==> config.mk <==
export PLATFORM = ihp-sg13g2
export DESIGN_NAME = rx_fifo
export DESIGN_NICKNAME = d
export VERILOG_FILES = /design/src/rtl/rx_fifo.sv
export SDC_FILE = /design/constraint.sdc
export NUM_CORES = 1
export LEC_CHECK = 0
export ABC_AREA = 1
export BUFFER_PORTS_ARGS = -buffer_cell sg13g2_buf_4
export CORE_ASPECT_RATIO = 1.25
export CORE_UTILIZATION = 45
export DETAILED_ROUTE_END_ITERATION = 16
export GPL_TIMING_DRIVEN = 0
export PLACE_DENSITY = 0.73
export SLEW_MARGIN = 20
export SYNTH_ARGS = -nofsm -noshare
export SYNTH_HDL_FRONTEND = slang
export SYNTH_SLANG_ARGS = --single-unit
==> constraint.sdc <==
create_clock -name clk -period 1.3 [get_ports clk]
set_input_delay 0.13 -clock clk [delete_from_list [all_inputs] [get_ports clk]]
set_output_delay 0.13 -clock clk [all_outputs]
set_load 0.1 [all_outputs]
==> src/rtl/rx_fifo.sv <==
// rx_fifo: synchronous receive FIFO with a first-word-fall-through read port.
//
// Sits directly behind the serial receiver. Words arrive on din/we and are
// held until the host-side consumer pops them with re. The oldest word is
// always presented on dout while empty=0.
//
// Ports:
//   clk           system clock, all state changes on the rising edge
//   rst           asynchronous active-low reset
//   din, we       write port (receiver's dout / we)
//   full          all DEPTH entries in use (receiver's full)
//   dout, re      FWFT read data and pop strobe
//   empty         no entries stored
//   count         number of stored entries, 0..DEPTH
//   overrun       sticky: a write arrived while full and was dropped
//   clear_overrun synchronous clear of overrun (a new overrun wins)
module rx_fifo #(
  parameter int unsigned WORD_WIDTH = 32'd8,
  parameter int unsigned DEPTH_LOG2 = 32'd4
) (
  input  logic                  clk,
  input  logic                  rst,
  input  logic [WORD_WIDTH-1:0] din,
  input  logic                  we,
  output logic                  full,
  output logic [WORD_WIDTH-1:0] dout,
  input  logic                  re,
  output logic                  empty,
  output logic [DEPTH_LOG2:0]   count,
  output logic                  overrun,
  input  logic                  clear_overrun
);

  localparam int unsigned DEPTH = 1 << DEPTH_LOG2;
  localparam logic [DEPTH_LOG2:0] DEPTH_CNT = (DEPTH_LOG2 + 1)'(DEPTH);
  localparam logic [DEPTH_LOG2:0] PTR_ONE   = (DEPTH_LOG2 + 1)'(1);

  logic [WORD_WIDTH-1:0] mem [DEPTH];

  // Pointers carry one extra bit so that full and empty are distinguishable.
  logic [DEPTH_LOG2:0] wptr_reg;
  logic [DEPTH_LOG2:0] rptr_reg;
  logic                overrun_reg;

  logic do_write;
  logic do_pop;

  always_comb begin
    count = wptr_reg - rptr_reg;
    empty = (count == '0);
    full  = (count == DEPTH_CNT);
  end

  // full is never bypassed by a simultaneous pop: a write while full drops.
  assign do_write = we & ~full;
  assign do_pop   = re & ~empty;

  // Combinational read of the head entry gives the fall-through behaviour.
  assign dout    = empty ? '0 : mem[rptr_reg[DEPTH_LOG2-1:0]];
  assign overrun = overrun_reg;

  // Storage has no reset; contents are only meaningful behind the pointers.
  always_ff @(posedge clk) begin
    if (do_write) begin
      mem[wptr_reg[DEPTH_LOG2-1:0]] <= din;
    end
  end

  always_ff @(posedge clk or negedge rst) begin
    if (!rst) begin
      wptr_reg    <= '0;
      rptr_reg    <= '0;
      overrun_reg <= 1'b0;
    end else begin
      if (do_write) begin
        wptr_reg <= wptr_reg + PTR_ONE;
      end
      if (do_pop) begin
        rptr_reg <= rptr_reg + PTR_ONE;
      end
      // A fresh overrun takes priority over a clear in the same cycle.
      if (we && full) begin
        overrun_reg <= 1'b1;
      end else if (clear_overrun) begin
        overrun_reg <= 1'b0;
      end
    end
  end

endmodule
==> ihp-sg13g2_excerpts/config.mk <==
# From ihp-sg13g2/config.mk (excerpt)
# The design's config.mk overrides what is set with ?=.
export DONT_USE_CELLS += \
sg13g2_lgcp_1 \
sg13g2_sighold \
sg13g2_slgcp_1 \
sg13g2_dfrbp_2
export IO_PLACER_V ?= Metal2
export IO_PLACER_H ?= Metal3
export CORE_MARGIN ?= 17.5
export PLACE_DENSITY ?= 0.65
export MIN_ROUTING_LAYER    ?= Metal2
export MAX_ROUTING_LAYER    ?= Metal5
==> ihp-sg13g2_excerpts/tech.lef <==
# From ihp-sg13g2/lef/sg13g2_tech.lef (excerpt)
LAYER Metal1
  TYPE ROUTING ;
  DIRECTION HORIZONTAL ;
  PITCH 0.42 ;
  WIDTH 0.16 ;
END Metal1
LAYER Metal2
  TYPE ROUTING ;
  DIRECTION VERTICAL ;
  PITCH 0.48 ;
  WIDTH 0.20 ;
END Metal2
LAYER Metal3
  TYPE ROUTING ;
  DIRECTION HORIZONTAL ;
  PITCH 0.42 ;
  WIDTH 0.20 ;
END Metal3
LAYER Metal4
  TYPE ROUTING ;
  DIRECTION VERTICAL ;
  PITCH 0.48 ;
  WIDTH 0.20 ;
END Metal4
LAYER Metal5
  TYPE ROUTING ;
  DIRECTION HORIZONTAL ;
  PITCH 0.42 ;
  WIDTH 0.20 ;
END Metal5
# From ihp-sg13g2/lef/sg13g2_stdcell.lef (excerpt)
SITE CoreSite
  CLASS CORE ;
  SIZE 0.48 BY 3.78 ;
END CoreSite
==> ihp-sg13g2_excerpts/setRC.tcl <==
# From ihp-sg13g2/setRC.tcl (excerpt)
# kohm/um and pF/um, for estimates until the routed wires are extracted.
set_layer_rc -layer Metal2 -resistance 2.53519E-03 -capacitance 1.69121E-04
set_layer_rc -layer Metal3 -resistance 1.54329E-03 -capacitance 1.82832E-04
set_layer_rc -layer Metal4 -resistance 6.31424E-04 -capacitance 1.66454E-04
set_layer_rc -layer Metal5 -resistance 6.84051E-04 -capacitance 8.57431E-05
set_wire_rc -signal -resistance 2.07259E-03 -capacitance 1.73072E-04
set_wire_rc -clock -resistance 2.48603E-03 -capacitance 1.44812E-04
==> ihp-sg13g2_excerpts/cells.lib <==
/* An excerpt, not the whole library; the values are those that the flow read. It holds, for a
   selection of cell families, the type with the most total area after synthesis of run 1. Some
   cells of the worst setup path after synthesis of run 1 are included. Some of that path's arcs
   have their delay table, with only the index points near the path's slews and loads. Further
   tables are examples, with their first few index points only. Other cells, attributes and tables
   are omitted. */
/* ihp-sg13g2/lib/sg13g2_stdcell_typ_1p20V_25C.lib */
library (sg13g2_stdcell_typ_1p20V_25C) {
  delay_model : table_lookup;
  capacitive_load_unit (1,pf);
  leakage_power_unit : "1pW";
  time_unit : "1ns";
  voltage_unit : "1V";
  input_threshold_pct_fall : 50;
  input_threshold_pct_rise : 50;
  nom_temperature : 25;
  nom_voltage : 1.2;
  output_threshold_pct_fall : 50;
  output_threshold_pct_rise : 50;
  slew_lower_threshold_pct_fall : 20;
  slew_lower_threshold_pct_rise : 20;
  slew_upper_threshold_pct_fall : 80;
  slew_upper_threshold_pct_rise : 80;
  operating_conditions (sg13g2_stdcell_typ_1p20V_25C) {
    process : 1;
    temperature : 25;
    voltage : 1.2;
  }
  lu_table_template (TIMING_DELAY_7x7ds1) {
    variable_1 : input_net_transition;
    variable_2 : total_output_net_capacitance;
  }
  power_lut_template (passive_POWER_7x1ds1) {
    variable_1 : input_transition_time;
  }
  cell (sg13g2_a21oi_1) {
    area : 9.072;
    cell_leakage_power : 114.477;
    pin (Y) {
      direction : "output";
      function : "!((A1*A2)+B1)";
      max_capacitance : 0.3;
    }
    pin (A1) {
      direction : "input";
      capacitance : 0.00301392;
    }
    pin (A2) {
      direction : "input";
      capacitance : 0.00304949;
    }
    pin (B1) {
      direction : "input";
      capacitance : 0.00287829;
    }
  }
  cell (sg13g2_a21oi_2) {
    area : 14.5152;
    pin (Y) {
      direction : "output";
      function : "!((A1*A2)+B1)";
      max_capacitance : 0.6;
      timing () {
        related_pin : "A1";
        timing_sense : negative_unate;
        timing_type : combinational;
        cell_rise (TIMING_DELAY_7x7ds1) {
          index_1 ("0.0186, 0.0966, 0.174");
          index_2 ("0.001, 0.0468, 0.078");
          values ( \
            "0.0426892, 0.17852, 0.269002", \
            "0.0672979, 0.210893, 0.301835", \
            "0.0802396, 0.238021, 0.330107" \
          );
        }
      }
    }
    pin (A1) {
      direction : "input";
      capacitance : 0.00581304;
    }
    pin (A2) {
      direction : "input";
      capacitance : 0.00608028;
    }
    pin (B1) {
      direction : "input";
      capacitance : 0.00564011;
    }
  }
  cell (sg13g2_buf_1) {
    area : 7.2576;
    cell_leakage_power : 110.317;
    pin (X) {
      direction : "output";
      function : "A";
      max_capacitance : 0.3;
    }
    pin (A) {
      direction : "input";
      capacitance : 0.00226339;
    }
  }
  cell (sg13g2_buf_8) {
    area : 23.5872;
    pin (X) {
      direction : "output";
      function : "A";
      max_capacitance : 2.4;
      timing () {
        related_pin : "A";
        timing_sense : positive_unate;
        timing_type : combinational;
        cell_fall (TIMING_DELAY_7x7ds1) {
          index_1 ("0.0186, 0.0966, 0.174");
          index_2 ("0.001, 0.1872, 0.312");
          values ( \
            "0.0630408, 0.128584, 0.164302", \
            "0.100198, 0.166951, 0.202729", \
            "0.124937, 0.193854, 0.229647" \
          );
        }
      }
    }
    pin (A) {
      direction : "input";
      capacitance : 0.00856578;
    }
  }
  cell (sg13g2_dfrbpq_1) {
    area : 48.9888;
    cell_leakage_power : 510.516;
    pin (Q) {
      direction : "output";
      function : "IQ";
      max_capacitance : 0.3;
      timing () {
        related_pin : "CLK";
        timing_sense : non_unate;
        timing_type : rising_edge;
        cell_fall (TIMING_DELAY_7x7ds1) {
          index_1 ("0.0186, 0.0966, 0.174");
          index_2 ("0.001, 0.0234, 0.039");
          values ( \
            "0.154285, 0.209118, 0.243731", \
            "0.191894, 0.246853, 0.281603", \
            "0.217177, 0.272107, 0.306819" \
          );
        }
      }
    }
    pin (CLK) {
      direction : "input";
      capacitance : 0.00276968;
      internal_power () {
        rise_power (passive_POWER_7x1ds1) {
          index_1 ("0.0186, 0.0966");
          values ( \
            "0.0110468, 0.0106605" \
          );
        }
      }
    }
    pin (D) {
      direction : "input";
      capacitance : 0.00141962;
    }
    pin (RESET_B) {
      direction : "input";
      capacitance : 0.00508666;
    }
    ff (IQ,IQN) {
      clear : "RESET_B'";
      clocked_on : "CLK";
      next_state : "D";
    }
  }
  cell (sg13g2_inv_4) {
    area : 10.8864;
    pin (Y) {
      direction : "output";
      function : "!(A)";
      max_capacitance : 1.2;
      timing () {
        related_pin : "A";
        timing_sense : negative_unate;
        timing_type : combinational;
        cell_rise (TIMING_DELAY_7x7ds1) {
          index_1 ("0.0186, 0.0966, 0.174");
          index_2 ("0.001, 0.0936");
          values ( \
            "0.01671, 0.0844096", \
            "0.031066, 0.126824", \
            "0.0379709, 0.16034" \
          );
        }
      }
    }
    pin (A) {
      direction : "input";
      capacitance : 0.0112211;
    }
  }
  cell (sg13g2_nand2_1) {
    area : 7.2576;
    cell_leakage_power : 81.2456;
    pin (Y) {
      direction : "output";
      function : "!(A*B)";
      max_capacitance : 0.3;
    }
    pin (A) {
      direction : "input";
      capacitance : 0.00288593;
    }
    pin (B) {
      direction : "input";
      capacitance : 0.00297812;
    }
  }
  cell (sg13g2_nand2_2) {
    area : 10.8864;
    pin (Y) {
      direction : "output";
      function : "!(A*B)";
      max_capacitance : 0.6;
      timing () {
        related_pin : "A";
        timing_sense : negative_unate;
        timing_type : combinational;
        cell_rise (TIMING_DELAY_7x7ds1) {
          index_1 ("0.0186, 0.0966");
          index_2 ("0.001, 0.0468");
          values ( \
            "0.0204448, 0.0866931", \
            "0.0389719, 0.129352" \
          );
        }
      }
    }
    pin (A) {
      direction : "input";
      capacitance : 0.00559162;
    }
    pin (B) {
      direction : "input";
      capacitance : 0.00571313;
    }
  }
  cell (sg13g2_nor2b_1) {
    area : 9.072;
    pin (Y) {
      direction : "output";
      function : "!(A+!B_N)";
      max_capacitance : 0.3;
      timing () {
        related_pin : "B_N";
        timing_sense : positive_unate;
        timing_type : combinational;
        cell_fall (TIMING_DELAY_7x7ds1) {
          index_1 ("0.0966, 0.174, 0.3294");
          index_2 ("0.001, 0.0234");
          values ( \
            "0.0923238, 0.147495", \
            "0.113054, 0.169206", \
            "0.141796, 0.200574" \
          );
        }
      }
    }
    pin (A) {
      direction : "input";
      capacitance : 0.00292348;
    }
    pin (B_N) {
      direction : "input";
      capacitance : 0.00226593;
    }
  }
  cell (sg13g2_o21ai_1) {
    area : 9.072;
    cell_leakage_power : 126.64;
    pin (Y) {
      direction : "output";
      function : "!((A1+A2)*B1)";
      max_capacitance : 0.3;
    }
    pin (A1) {
      direction : "input";
      capacitance : 0.00337155;
    }
    pin (A2) {
      direction : "input";
      capacitance : 0.0033406;
    }
    pin (B1) {
      direction : "input";
      capacitance : 0.00320963;
    }
  }
  cell (sg13g2_xnor2_1) {
    area : 14.5152;
    pin (Y) {
      direction : "output";
      function : "!(A^B)";
      max_capacitance : 0.3;
      timing () {
        related_pin : "B";
        timing_sense : non_unate;
        timing_type : combinational;
        cell_rise (TIMING_DELAY_7x7ds1) {
          index_1 ("0.0186, 0.0966");
          index_2 ("0.0648, 0.108");
          values ( \
            "0.418857, 0.667403", \
            "0.455278, 0.70431" \
          );
        }
      }
    }
    pin (A) {
      direction : "input";
      capacitance : 0.00562179;
    }
    pin (B) {
      direction : "input";
      capacitance : 0.00508831;
    }
  }
}
== Use of the excerpt's cells after synthesis of run 1 ==
{| class="wikitable"
|+ Cells by type
! cell type !! count !! area (um2)
|-
| dfrbpq_1 || 139 || 6809.4
|-
| nand2_1 || 260 || 1887.0
|-
| o21ai_1 || 45 || 408.2
|-
| buf_1 || 55 || 399.2
|-
| a21oi_1 || 31 || 281.2
|-
| buf_8 || 8 || 188.7
|-
| xnor2_1 || 10 || 145.2
|-
| nand2_2 || 9 || 98.0
|-
| nor2b_1 || 4 || 36.3
|-
| a21oi_2 || 2 || 29.0
|-
| inv_4 || 1 || 10.9
|-
| types not in the excerpt (16) || 323 || 3095.0
|-
| total || 887 || 13388.1
|}

== Slew, load and delay along the worst setup path after synthesis of run 1 ==
Ideal clock, no wire load.

* Kind: register to output
* Clock arrival at the launching flip-flop: 0.0000 ns

{| class="wikitable"
|+ Arcs
! cell type !! pins !! edge in and out !! input slew (ns) !! fanout !! load (pF) !! cell delay (ns)
|-
| dfrbpq_1 || CLK -> Q || rise -> fall || 0.0000 || 1 || 0.0084 || 0.1635
|-
| buf_8 || A -> X || fall -> fall || 0.0358 || 7 || 0.0333 || 0.0826
|-
| inv_4 || A -> Y || fall -> rise || 0.0285 || 2 || 0.0087 || 0.0244
|-
| nand2_2 || A -> Y || rise -> fall || 0.0184 || 2 || 0.0115 || 0.0509
|-
| a21oi_2 || A1 -> Y || fall -> rise || 0.0474 || 3 || 0.0110 || 0.0820
|-
| nand2_2 || A -> Y || rise -> fall || 0.0748 || 2 || 0.0083 || 0.0613
|-
| nand2_2 || A -> Y || fall -> rise || 0.0469 || 1 || 0.0051 || 0.0339
|-
| xnor2_1 || B -> Y || rise -> rise || 0.0281 || 2 || 0.1058 || 0.6590
|-
| nor2_2 || B -> Y || rise -> fall || 0.8823 || 4 || 0.0166 || 0.1842
|-
| nor2b_1 || B_N -> Y || fall -> fall || 0.1650 || 1 || 0.0036 || 0.1170
|-
| buf_4 || A -> X || fall -> fall || 0.0565 || 10 || 0.1258 || 0.1636
|-
| nor3_1 || A -> Y || fall -> rise || 0.1078 || 1 || 0.1000 || 0.9772
|}

* Arrival time: 2.5997 ns
* Required time: 1.1700 ns
* Setup slack: -1.4297 ns

==> results of run 1 <==
[layout by cell type (no fill, tap or decap), types with 22 or more instances in the layout]
cell      instances
nand2_1         197
dfrbpq_1        134
tiehi           128
nand4_1         108
buf_1           102
buf_8            89
nand2_2          72
nand3_1          66
buf_16           63
nand2b_1         53
o21ai_1          45
buf_4            39
inv_1            28
buf_2            25
a21oi_1          22
[worst max-delay path by stage]
| stage | end |
|---|---|
| after floorplan | dout[0] |
| after global placement | dout[4] |
| after detailed placement | mem[12][4] |
| after CTS | dout[7] |
| after global routing | dout[6] |
| final | dout[7] |
[cells in the mapped netlist (4+ instances only)]
library cell | instances | area [um2]
a21oi_1 | 31 | 281
a221oi_1 | 6 | 87.1
a22oi_1 | 9 | 97.6
buf_1 | 55 | 399
buf_2 | 16 | 145
buf_4 | 6 | 87.1
buf_8 | 8 | 189
dfrbpq_1 | 139 | 6810
inv_1 | 24 | 131
nand2_1 | 260 | 1890
nand2_2 | 9 | 98.0
nand2b_1 | 53 | 481
nand3_1 | 66 | 599
nand4_1 | 108 | 1180
nor2_1 | 21 | 152
nor2b_1 | 4 | 36.3
o21ai_1 | 45 | 408
xnor2_1 | 10 | 145
[tightest hold or removal path, stage by stage]
cell and delay [ns]:
buf_4 0.08, inv_1 0.08, o21ai_1 0.07
[final cells by class]
class,count,area (um2)
inverters,28,245
repair buffers,204,3890
tie cells,128,929
fillers,1169,8380
clock inverters,11,59.9
plain buffers,76,1280
flip-flops and latches,139,6820
multi-input cells,634,5920
clock buffers,49,1500
[metrics by stage]
step / hold WS, ns / area, um2 / power, W
3_3_place_gp: 0.275 / 15100 / 0.0183
2_1_floorplan: 0.227 / 14700 / 0.0156
4_1_cts: 0.0120 / 19800 / 0.0274
3_5_place_dp: 0.280 / 15600 / 0.0191
5_1_grt: 0.00901 / 20600 / 0.0301
6_report: 0.0258 / 20600 / 0.0294
[what timing repair did]
action | CTS | global route
gates cloned | 0 | 0
setup buffers | 86 | 53
endpoints found under the setup margin | 152 | 154
endpoints found under the hold margin | 23 | 0
hold buffers | 11 | 0
pin swaps | 37 | 59
resized for setup | 238 | 105
[routing by layer]
layer | track usage [%] | up-vias
Metal4 | 4.39 | 71
Metal5 | 0 | -
Metal2 | 34.4 | 3943
Metal3 | 18.3 | 934
Metal1 | - | 3762
[power by group through the flow]
stage	logic, W	clock network, W	registers [W]
finish	0.0146	0.00536	0.00940
global route	0.0152	0.00551	0.00949
CTS	0.0129	0.00526	0.00924
detailed placement	0.00986	0	0.00924
global placement	0.00913	0	0.00920
floorplan	0.00655	0	0.00906
[kinds of logic (layout without fill, tap and decap cells)]
group | after synthesis | after routing
AOI/OAI and AO/OA | 93 | 93
DFF | 139 | 139
xor gates and xnor gates | 13 | 13
and+or+nand+nor | 528 | 528
other | 1 | 128
buffers and inverters | 113 | 368
==> impl_metrics.csv, run 1 <==
group,metric,value,unit
logic_synthesis,synthMuxAreaShare,0,%
clocking,cts_buffers,49,
routing,drt_iter0_markers,900,
power_and_ir_drop,p_switching,0.0108,W
finish,layout-drive-gt1-share,26.1,%
sta,fin_crit_sh,150,%
routing,drtPass1Iterations,7,
critical_path,r2r_end,"mem[13][1]",
logic_synthesis,syn_avg_cell_area,15.1,um2
logic_synthesis,ys_dominant_reg_cell,"dfrbpq_1",
critical_path,slowest_stage,"nor3_2",
sta,finalHoldViolCount,0,
floorplan,die_area,43100,um2
routing,viasPerCell,6.86,
routing,wirelength,46800,um
floorplan,core_area,29000,um2
power_and_ir_drop,combinationalPowerShare,49.8,%
power_and_ir_drop,switching_share,36.8,%
critical_path,critPathCaptureType,"output port",
critical_path,cp.depth,10,
routing,ant_nets,0,
sta,max_slew_margin,85.6,%
logic_synthesis,ys_warn_count,1,
sta,fanout_violations,1,
logic_synthesis,netlist_area,13400,um2
routing,wl_metal4,8740,um
critical_path,path_cells,"buf_8 > buf_1 > nor2_2 > buf_2 > buf_4 > a22oi_1 > o21ai_1 > a21oi_1 > nor3_2 > buf_8",
critical_path,startpoint,"rptr_reg[0]",
finish,area_growth,54.2,%
power_and_ir_drop,ir_worst_vdd,0.0363,V
power_and_ir_drop,pwr-share-clk,18.3,%
finish,antennaDiodeCount,0,
logic_synthesis,syn_inst,887,
grt,grt_pass1_vias,7857,
clocking,cts_root_buf,"buf_8",
routing,drc,0,
sta,slew_viol_final,0,
clocking,clk_pin_slew,0.03,ns
grt,grt_usage,13.7,%
floorplan,die_y,228,um
logic_synthesis,ys_ff_latch,139,
floorplan,initial_utilization,46.1,%
critical_path,start_kind,"flip-flop",
sta,tns,-73.02,ns
hold_path,min_path_type,"in2reg",
grt,grt_first_pass_wirelength,63400,um
clocking,htree_levels,5,
clocking,clock-sinks,139,
placement,routabilityCongestion,0.511,
sta,fmax,511,MHz
power_and_ir_drop,total_leakage_power,758,nW
routing,routed-wl-metal3,17400,um
placement,dp_hpwl,29500,um
floorplan,fp.dieW,189,um
critical_path,critical_path.max_fanout,8,
power_and_ir_drop,p_seq_share,32.0,%
critical_path,worstPathRequired,1.17,ns
placement,pre_cts_slack,-1.50,ns
finish,instances_no_fill,1269,
critical_path,slowest_delay,0.23,ns
critical_path,crit_arrival,1.83,ns
hold_path,hold_start,"we",
sta,rsz0062_at_grt,"yes",
grt,grt_max_degree,17,
critical_path,reg2reg_from,"rptr_reg[2]",
critical_path,timing.critical_path.buf_inv,5,
clocking,clock_latency,0.38,ns
logic_synthesis,synthSimpleGateAreaFrac,33.6,%
hold_path,min_to,"overrun",
grt,grt-ovfl-total,0,
critical_path,reg2reg_depth,19,
routing,highest_layer,"Metal5",
status,status,"complete, but fails checks",
sta,finClkSkew,0.0160,ns
power_and_ir_drop,power_density,1420,nW/um2
finish,largest_register_ffs,128,
clocking,cts_max_path_buffers,3,
placement,portBuffers,28,
grt,antenna_found_initial,0,
status,violations,"fanout limit, setup timing",
finish,fin_util,71.1,%
hold_path,holdPathStages,3,
floorplan,well_tap_count,0,
critical_path,crit_type,"reg2out",
floorplan,pin_count,29,
clocking,cts_tree,"built",
floorplan,rows,50,
sta,min_period,1.96,ns
placement,dp_cells,1113,
critical_path,rrSetupSlack,-0.58,ns
sta,tightest_slew,0.361,ns
sta,final.setup.worst_slack,-0.656,ns
run,max_cap_viol_count,0,
critical_path,cp_top_family,"buffers and inverters",
logic_synthesis,synth_comb_area_leader,"simple AND/OR/NAND/NOR gates",
logic_synthesis,synth_cell_types,27,
logic_synthesis,synth_compound_area_share,6.75,%
critical_path,crit_top_cell,"buf_8",
routing,wl_metal2,20400,um
power_and_ir_drop,p_int,0.0186,W
routing,wl_per_cell,36.9,um
sta,setup_viol,152,
logic_synthesis,synth_xor_area_share,1.41,%
logic_synthesis,ys_seq_area_share,50.9,%
routing,vias,8710,
finish,fin_nets,1273,
No activity file was read; power rests on OpenSTA's default activity.
==> inputs of run 2 (changes only) <==
Settings changed: CTS_CLUSTER_SIZE from default to 5, SETUP_SLACK_MARGIN from default to 0.1.
==> run 2 against run 1 <==
Against the previous run: the flow still finishes with violations (fanout limit, setup timing); sequential cell count did not move; clock-buffer cell count did not move; critical path depth fell by 1; utilization rose by 0.62 points; setup slack got worse by 0.098 ns; power rose by 2.9%; critical endpoint unchanged; largest cell class unchanged.
==> impl_metrics.csv, run 2 (synthesized netlist as in run 1, its figures left out) <==
group,metric,value,unit
critical_path,crit_type,"reg2out",
routing,vias,8715,
critical_path,worstPathRequired,1.17,ns
clocking,cts_max_path_buffers,3,
floorplan,pin_count,29,
sta,tightest_slew,0.368,ns
clocking,cts_root_buf,"buf_8",
clocking,clk_pin_slew,0.03,ns
status,violations,"fanout limit, setup timing",
clocking,htree_levels,5,
floorplan,rows,50,
routing,drtPass1Iterations,5,
placement,placed_cell_area,15600,um2
routing,drt_iter0_markers,1031,
finish,register_area,6820,um2
finish,antennaDiodeCount,0,
sta,rsz0062_at_grt,"yes",
floorplan,die_y,228,um
critical_path,crit_arrival,1.92,ns
sta,fin_crit_sh,158,%
sta,fmax,487,MHz
sta,fanout_violations,1,
finish,final_area,20800,um2
finish,layout_commonest_cell,"nand2_2",
floorplan,die_area,43100,um2
floorplan,well_tap_count,0,
finish,multi_input_area,6150,um2
clocking,clock-sinks,139,
clocking,cts_tree,"built",
routing,ant_nets,0,
clocking,cts_buffers,49,
finish,final_cell_mix,"nand2_2, dfrbpq_1, nand2_1",
routing,wl_per_cell,36.8,um
floorplan,fp.dieW,189,um
finish,largest_register_ffs,128,
placement,portBuffers,28,
power_and_ir_drop,power_density,1450,nW/um2
grt,antenna_found_initial,0,
hold_path,min_path_type,"in2reg",
sta,final.setup.worst_slack,-0.754,ns
sta,min_period,2.05,ns
grt,grt_usage,13.2,%
routing,viasPerCell,6.82,
routing,wirelength,47100,um
clocking,clock_latency,0.38,ns
sta,setup_viol,153,
sta,finalHoldViolCount,0,
critical_path,start_kind,"flip-flop",
finish,layout-drive-gt1-share,30.4,%
grt,grt-ovfl-total,0,
sta,slew_viol_final,0,
run,max_cap_viol_count,0,
critical_path,critPathCaptureType,"output port",
floorplan,core_area,29000,um2
finish,fin_nets,1282,
status,status,"complete, but fails checks",
finish,fillers,1145,
critical_path,critical_path.max_fanout,8,
finish,fin_util,71.7,%
grt,grt_max_degree,17,
sta,max_slew_margin,85.3,%
power_and_ir_drop,total_leakage_power,752,nW
floorplan,initial_utilization,46.1,%
placement,routabilityCongestion,0.527,
grt,grt_first_pass_wirelength,61500,um
placement,dp_hpwl,29500,um
grt,grt_pass1_vias,7753,
sta,finClkSkew,0.0102,ns
routing,drc,0,
power_and_ir_drop,ir_worst_vdd,0.0387,V
finish,area_growth,55.6,%
-- run 2: cell type report --
class | instances | share of cell area, %
clock inverter | 11 | 0.287
timing repair buffer | 204 | 17.3
clock buffer | 49 | 7.22
multi-input combinational | 634 | 29.5
tie | 128 | 4.46
sequential | 139 | 32.7
inverter | 28 | 1.12
buffer | 85 | 7.31
-- run 2: critical path, stage by stage (launching register included) --
cell,delay [ns]
dfrbpq_2,0.25
nand2_2,0.14
inv_4,0.08
buf_2,0.11
buf_4,0.13
a221oi_1,0.14
a22oi_1,0.21
nor2_2,0.09
nor3_2,0.22
buf_8,0.17
-- run 2: path summary, 6_finish.rpt --
kind	from	endpoint	slack [ns]	cells after the start
worst min register to register	mem[0][2]	mem[0][2]	0.28	2
worst min-delay path	we	overrun	0.03	3
min in group asynchronous	rst	rptr_reg[4]	0.33	2
worst max-delay path	rptr_reg[1]	dout[7]	-0.75	9
max in group asynchronous	rst	rptr_reg[3]	0.58	3
worst max register to register	wptr_reg[0]	mem[6][7]	-0.73	21
-- run 2: report_power, final --
group	internal (W)	total, W	switching (W)
clock network	0.00367	0.00535	0.00168
registers	0.00850	0.00943	0.000930
logic	0.00698	0.0155	0.00848
total	0.0192	0.0302	0.0111
-- run 2: through the flow --
stage	power [W]	setup slack, ns	setup TNS (ns)	cells	hold WS [ns]
floorplan	0.0156	-0.981	-105.85	1014	0.227
global route	0.0311	-0.838	-110.62	1278	0.0215
finish	0.0302	-0.754	-94.94	1278	0.0332
CTS	0.0274	-0.570	-58.17	1244	0.00829
global placement	0.0184	-0.625	-35.62	1042	0.276
detailed placement	0.0191	-1.48	-148.25	1113	0.280
-- run 2: repair_timing --
item | 4_1_cts | 5_1_grt
setup buffers | 60 | 34
pin swaps | 34 | 28
hold buffers | 11 | 0
resized for setup | 255 | 147
hold endpoints to repair | 22 | 0
setup endpoints to repair | 153 | 154
-- run 2: layer usage --
layer / GRT usage [%] / wire length [um]
Metal5: 0.122 / 416
Metal3: 18.2 / 17700
Metal2: 33.0 / 20300
Metal4: 3.91 / 8570
==> inputs of run 3 (changes only) <==
Settings changed: GPL_TIMING_DRIVEN 0 to 1.
==> run 3 against run 2 <==
Against the previous run: the flow still finishes with violations (fanout limit, setup timing); clock skew grew 0.0016 ns; sequential share of layout area grew 2.8 points; via count shrank 13%; combinational power shrank 19%; clock power shrank 2%; clock-buffer cell count is the same; wire length shrank 29%; utilization shrank 5.7 points; critical path type is now reg2reg; largest power group unchanged.
==> impl_metrics.csv, run 3 (synthesized netlist as in run 1, its figures left out) <==
group,metric,value,unit
status,status,"complete, but fails checks",
status,violations,"fanout limit, setup timing",
floorplan,rows,50,
clocking,clock-sinks,139,
routing,wirelength,33300,um
clocking,cts_root_buf,"buf_8",
placement,pre_cts_slack,-0.296,ns
sta,finClkSkew,0.0118,ns
placement,portBuffers,28,
critical_path,reg2reg_from,"rptr_reg[0]",
power_and_ir_drop,p_seq_share,34.2,%
critical_path,crit_arrival,2.04,ns
sta,fmax,559,MHz
finish,fin_nets,1240,
floorplan,initial_utilization,46.1,%
finish,largest_register_ffs,128,
placement,placed_cell_area,16100,um2
finish,area_growth,43.3,%
power_and_ir_drop,ir_worst_vdd,0.0270,V
grt,grt_pass1_vias,7121,
routing,drc,0,
critical_path,rrSetupSlack,-0.49,ns
sta,tns,-57.97,ns
grt,grt_usage,10.2,%
finish,layout-drive-gt1-share,22.0,%
finish,antennaDiodeCount,0,
sta,min_period,1.79,ns
sta,fin_crit_sh,138,%
critical_path,start_kind,"flip-flop",
critical_path,reg2reg_depth,17,
routing,vias,7578,
clocking,clock_latency,0.38,ns
floorplan,die_y,228,um
grt,grt-ovfl-total,0,
critical_path,crit_type,"reg2reg",
power_and_ir_drop,switching_share,34.2,%
clocking,clk_pin_slew,0.03,ns
clocking,cts_buffers,49,
grt,grt_first_pass_wirelength,49700,um
routing,drt_iter0_markers,539,
power_and_ir_drop,total_leakage_power,796,nW
clocking,htree_levels,5,
power_and_ir_drop,pwr-share-clk,19.4,%
power_and_ir_drop,p_total,0.0271,W
clocking,cts_max_path_buffers,3,
finish,layout_commonest_cell,"nand2_1",
hold_path,min_to,"wptr_reg[3]",
power_and_ir_drop,combinationalPowerShare,46.4,%
floorplan,fp.dieW,189,um
floorplan,pin_count,29,
placement,dp_cells,1130,
sta,setup_viol,152,
hold_path,min_path_type,"in2reg",
floorplan,die_area,43100,um2
clocking,cts_tree,"built",
grt,grt_max_degree,17,
routing,viasPerCell,6.13,
run,max_cap_viol_count,0,
floorplan,well_tap_count,0,
critical_path,worstPathRequired,1.55,ns
routing,drtPass1Iterations,5,
sta,fanout_violations,1,
critical_path,critPathCaptureType,"flip-flop",
power_and_ir_drop,p_switching,0.00928,W
sta,rsz0062_at_grt,"yes",
placement,routabilityCongestion,0.486,
finish,fillers,1352,
sta,max_slew_margin,88.1,%
finish,final_area,19200,um2
hold_path,hold_start,"we",
routing,ant_nets,0,
sta,tightest_slew,0.299,ns
hold_path,holdPathStages,4,
placement,dp_hpwl,23700,um
finish,instances_no_fill,1236,
finish,final_cell_mix,"nand2_1, dfrbpq_1, tiehi",
sta,finalHoldViolCount,0,
sta,final.setup.worst_slack,-0.489,ns
sta,slew_viol_final,0,
routing,wl_per_cell,27.0,um
critical_path,critical_path.max_fanout,8,
floorplan,core_area,29000,um2
power_and_ir_drop,p_int,0.0178,W
grt,antenna_found_initial,0,
critical_path,r2r_end,"mem[7][4]",
power_and_ir_drop,power_density,1410,nW/um2
[run 3: cell type report]
class | count | area, um2 | share of cell area, %
Sequential cell | 139 | 6820 | 35.5
Multi-Input combinational cell | 634 | 5800 | 30.2
Timing Repair Buffer | 247 | 3880 | 20.2
Clock buffer | 49 | 1500 | 7.84
Tie cell | 128 | 929 | 4.84
Inverter | 28 | 196 | 1.02
Clock inverter | 11 | 59.9 | 0.312
[run 3: critical path, stage by stage (launching register included)]
cell	delay, ns
dfrbpq_2	0.22
nand2_2	0.07
a21oi_2	0.09
nand2_2	0.07
nand3_1	0.08
nand2_1	0.09
nand2_2	0.05
nand2_2	0.06
buf_1	0.09
buf_8	0.09
buf_2	0.08
a21oi_2	0.13
buf_8	0.14
buf_1	0.09
nand2_2	0.09
buf_4	0.12
nand2_1	0.05
o21ai_1	0.05
[run 3: worst max-delay path by stage]
stage	depth (start not counted)	to	start	slack (ns)
after global placement	9	dout[0]	rptr_reg[1]	-0.17
after floorplan	11	dout[0]	wptr_reg[0]	-0.98
after global routing	18	mem[5][6]	wptr_reg[1]	-0.59
after detailed placement	13	mem[6][6]	rptr_reg[0]	-0.30
after CTS	13	dout[7]	wptr_reg[1]	-0.42
final	17	mem[7][4]	rptr_reg[0]	-0.49
[run 3: routing by layer]
metal	GRT usage [%]	routed length, um
Metal5	0	25
Metal4	0.595	2960
Metal3	13.9	12700
Metal2	28.1	17600
[run 3: timing repair]
| action | CTS | global route |
|---|---|---|
| hold buffers | 11 | 0 |
| endpoints found under the setup margin | 153 | 154 |
| resized for setup | 66 | 60 |
| hold endpoints to repair | 51 | 0 |
| setup buffers | 21 | 14 |
| pin swaps | 34 | 37 |
[run 3: power groups by stage]
stage	clock network, W	logic, W	registers, W
6_report	0.00525	0.0126	0.00928
3_3_place_gp	0	0.00976	0.00923
5_1_grt	0.00549	0.0134	0.00939
3_5_place_dp	0	0.00992	0.00926
2_1_floorplan	0	0.00655	0.00906
4_1_cts	0.00528	0.0113	0.00925
[run 3: through the flow]
step                utilization (%)  hold slack (ns)
finish                         66.1           0.0459
global route                   66.1           0.0369
floorplan                         -            0.227
global placement               55.4            0.276
detailed placement             55.4            0.279
CTS                            63.6          0.00581
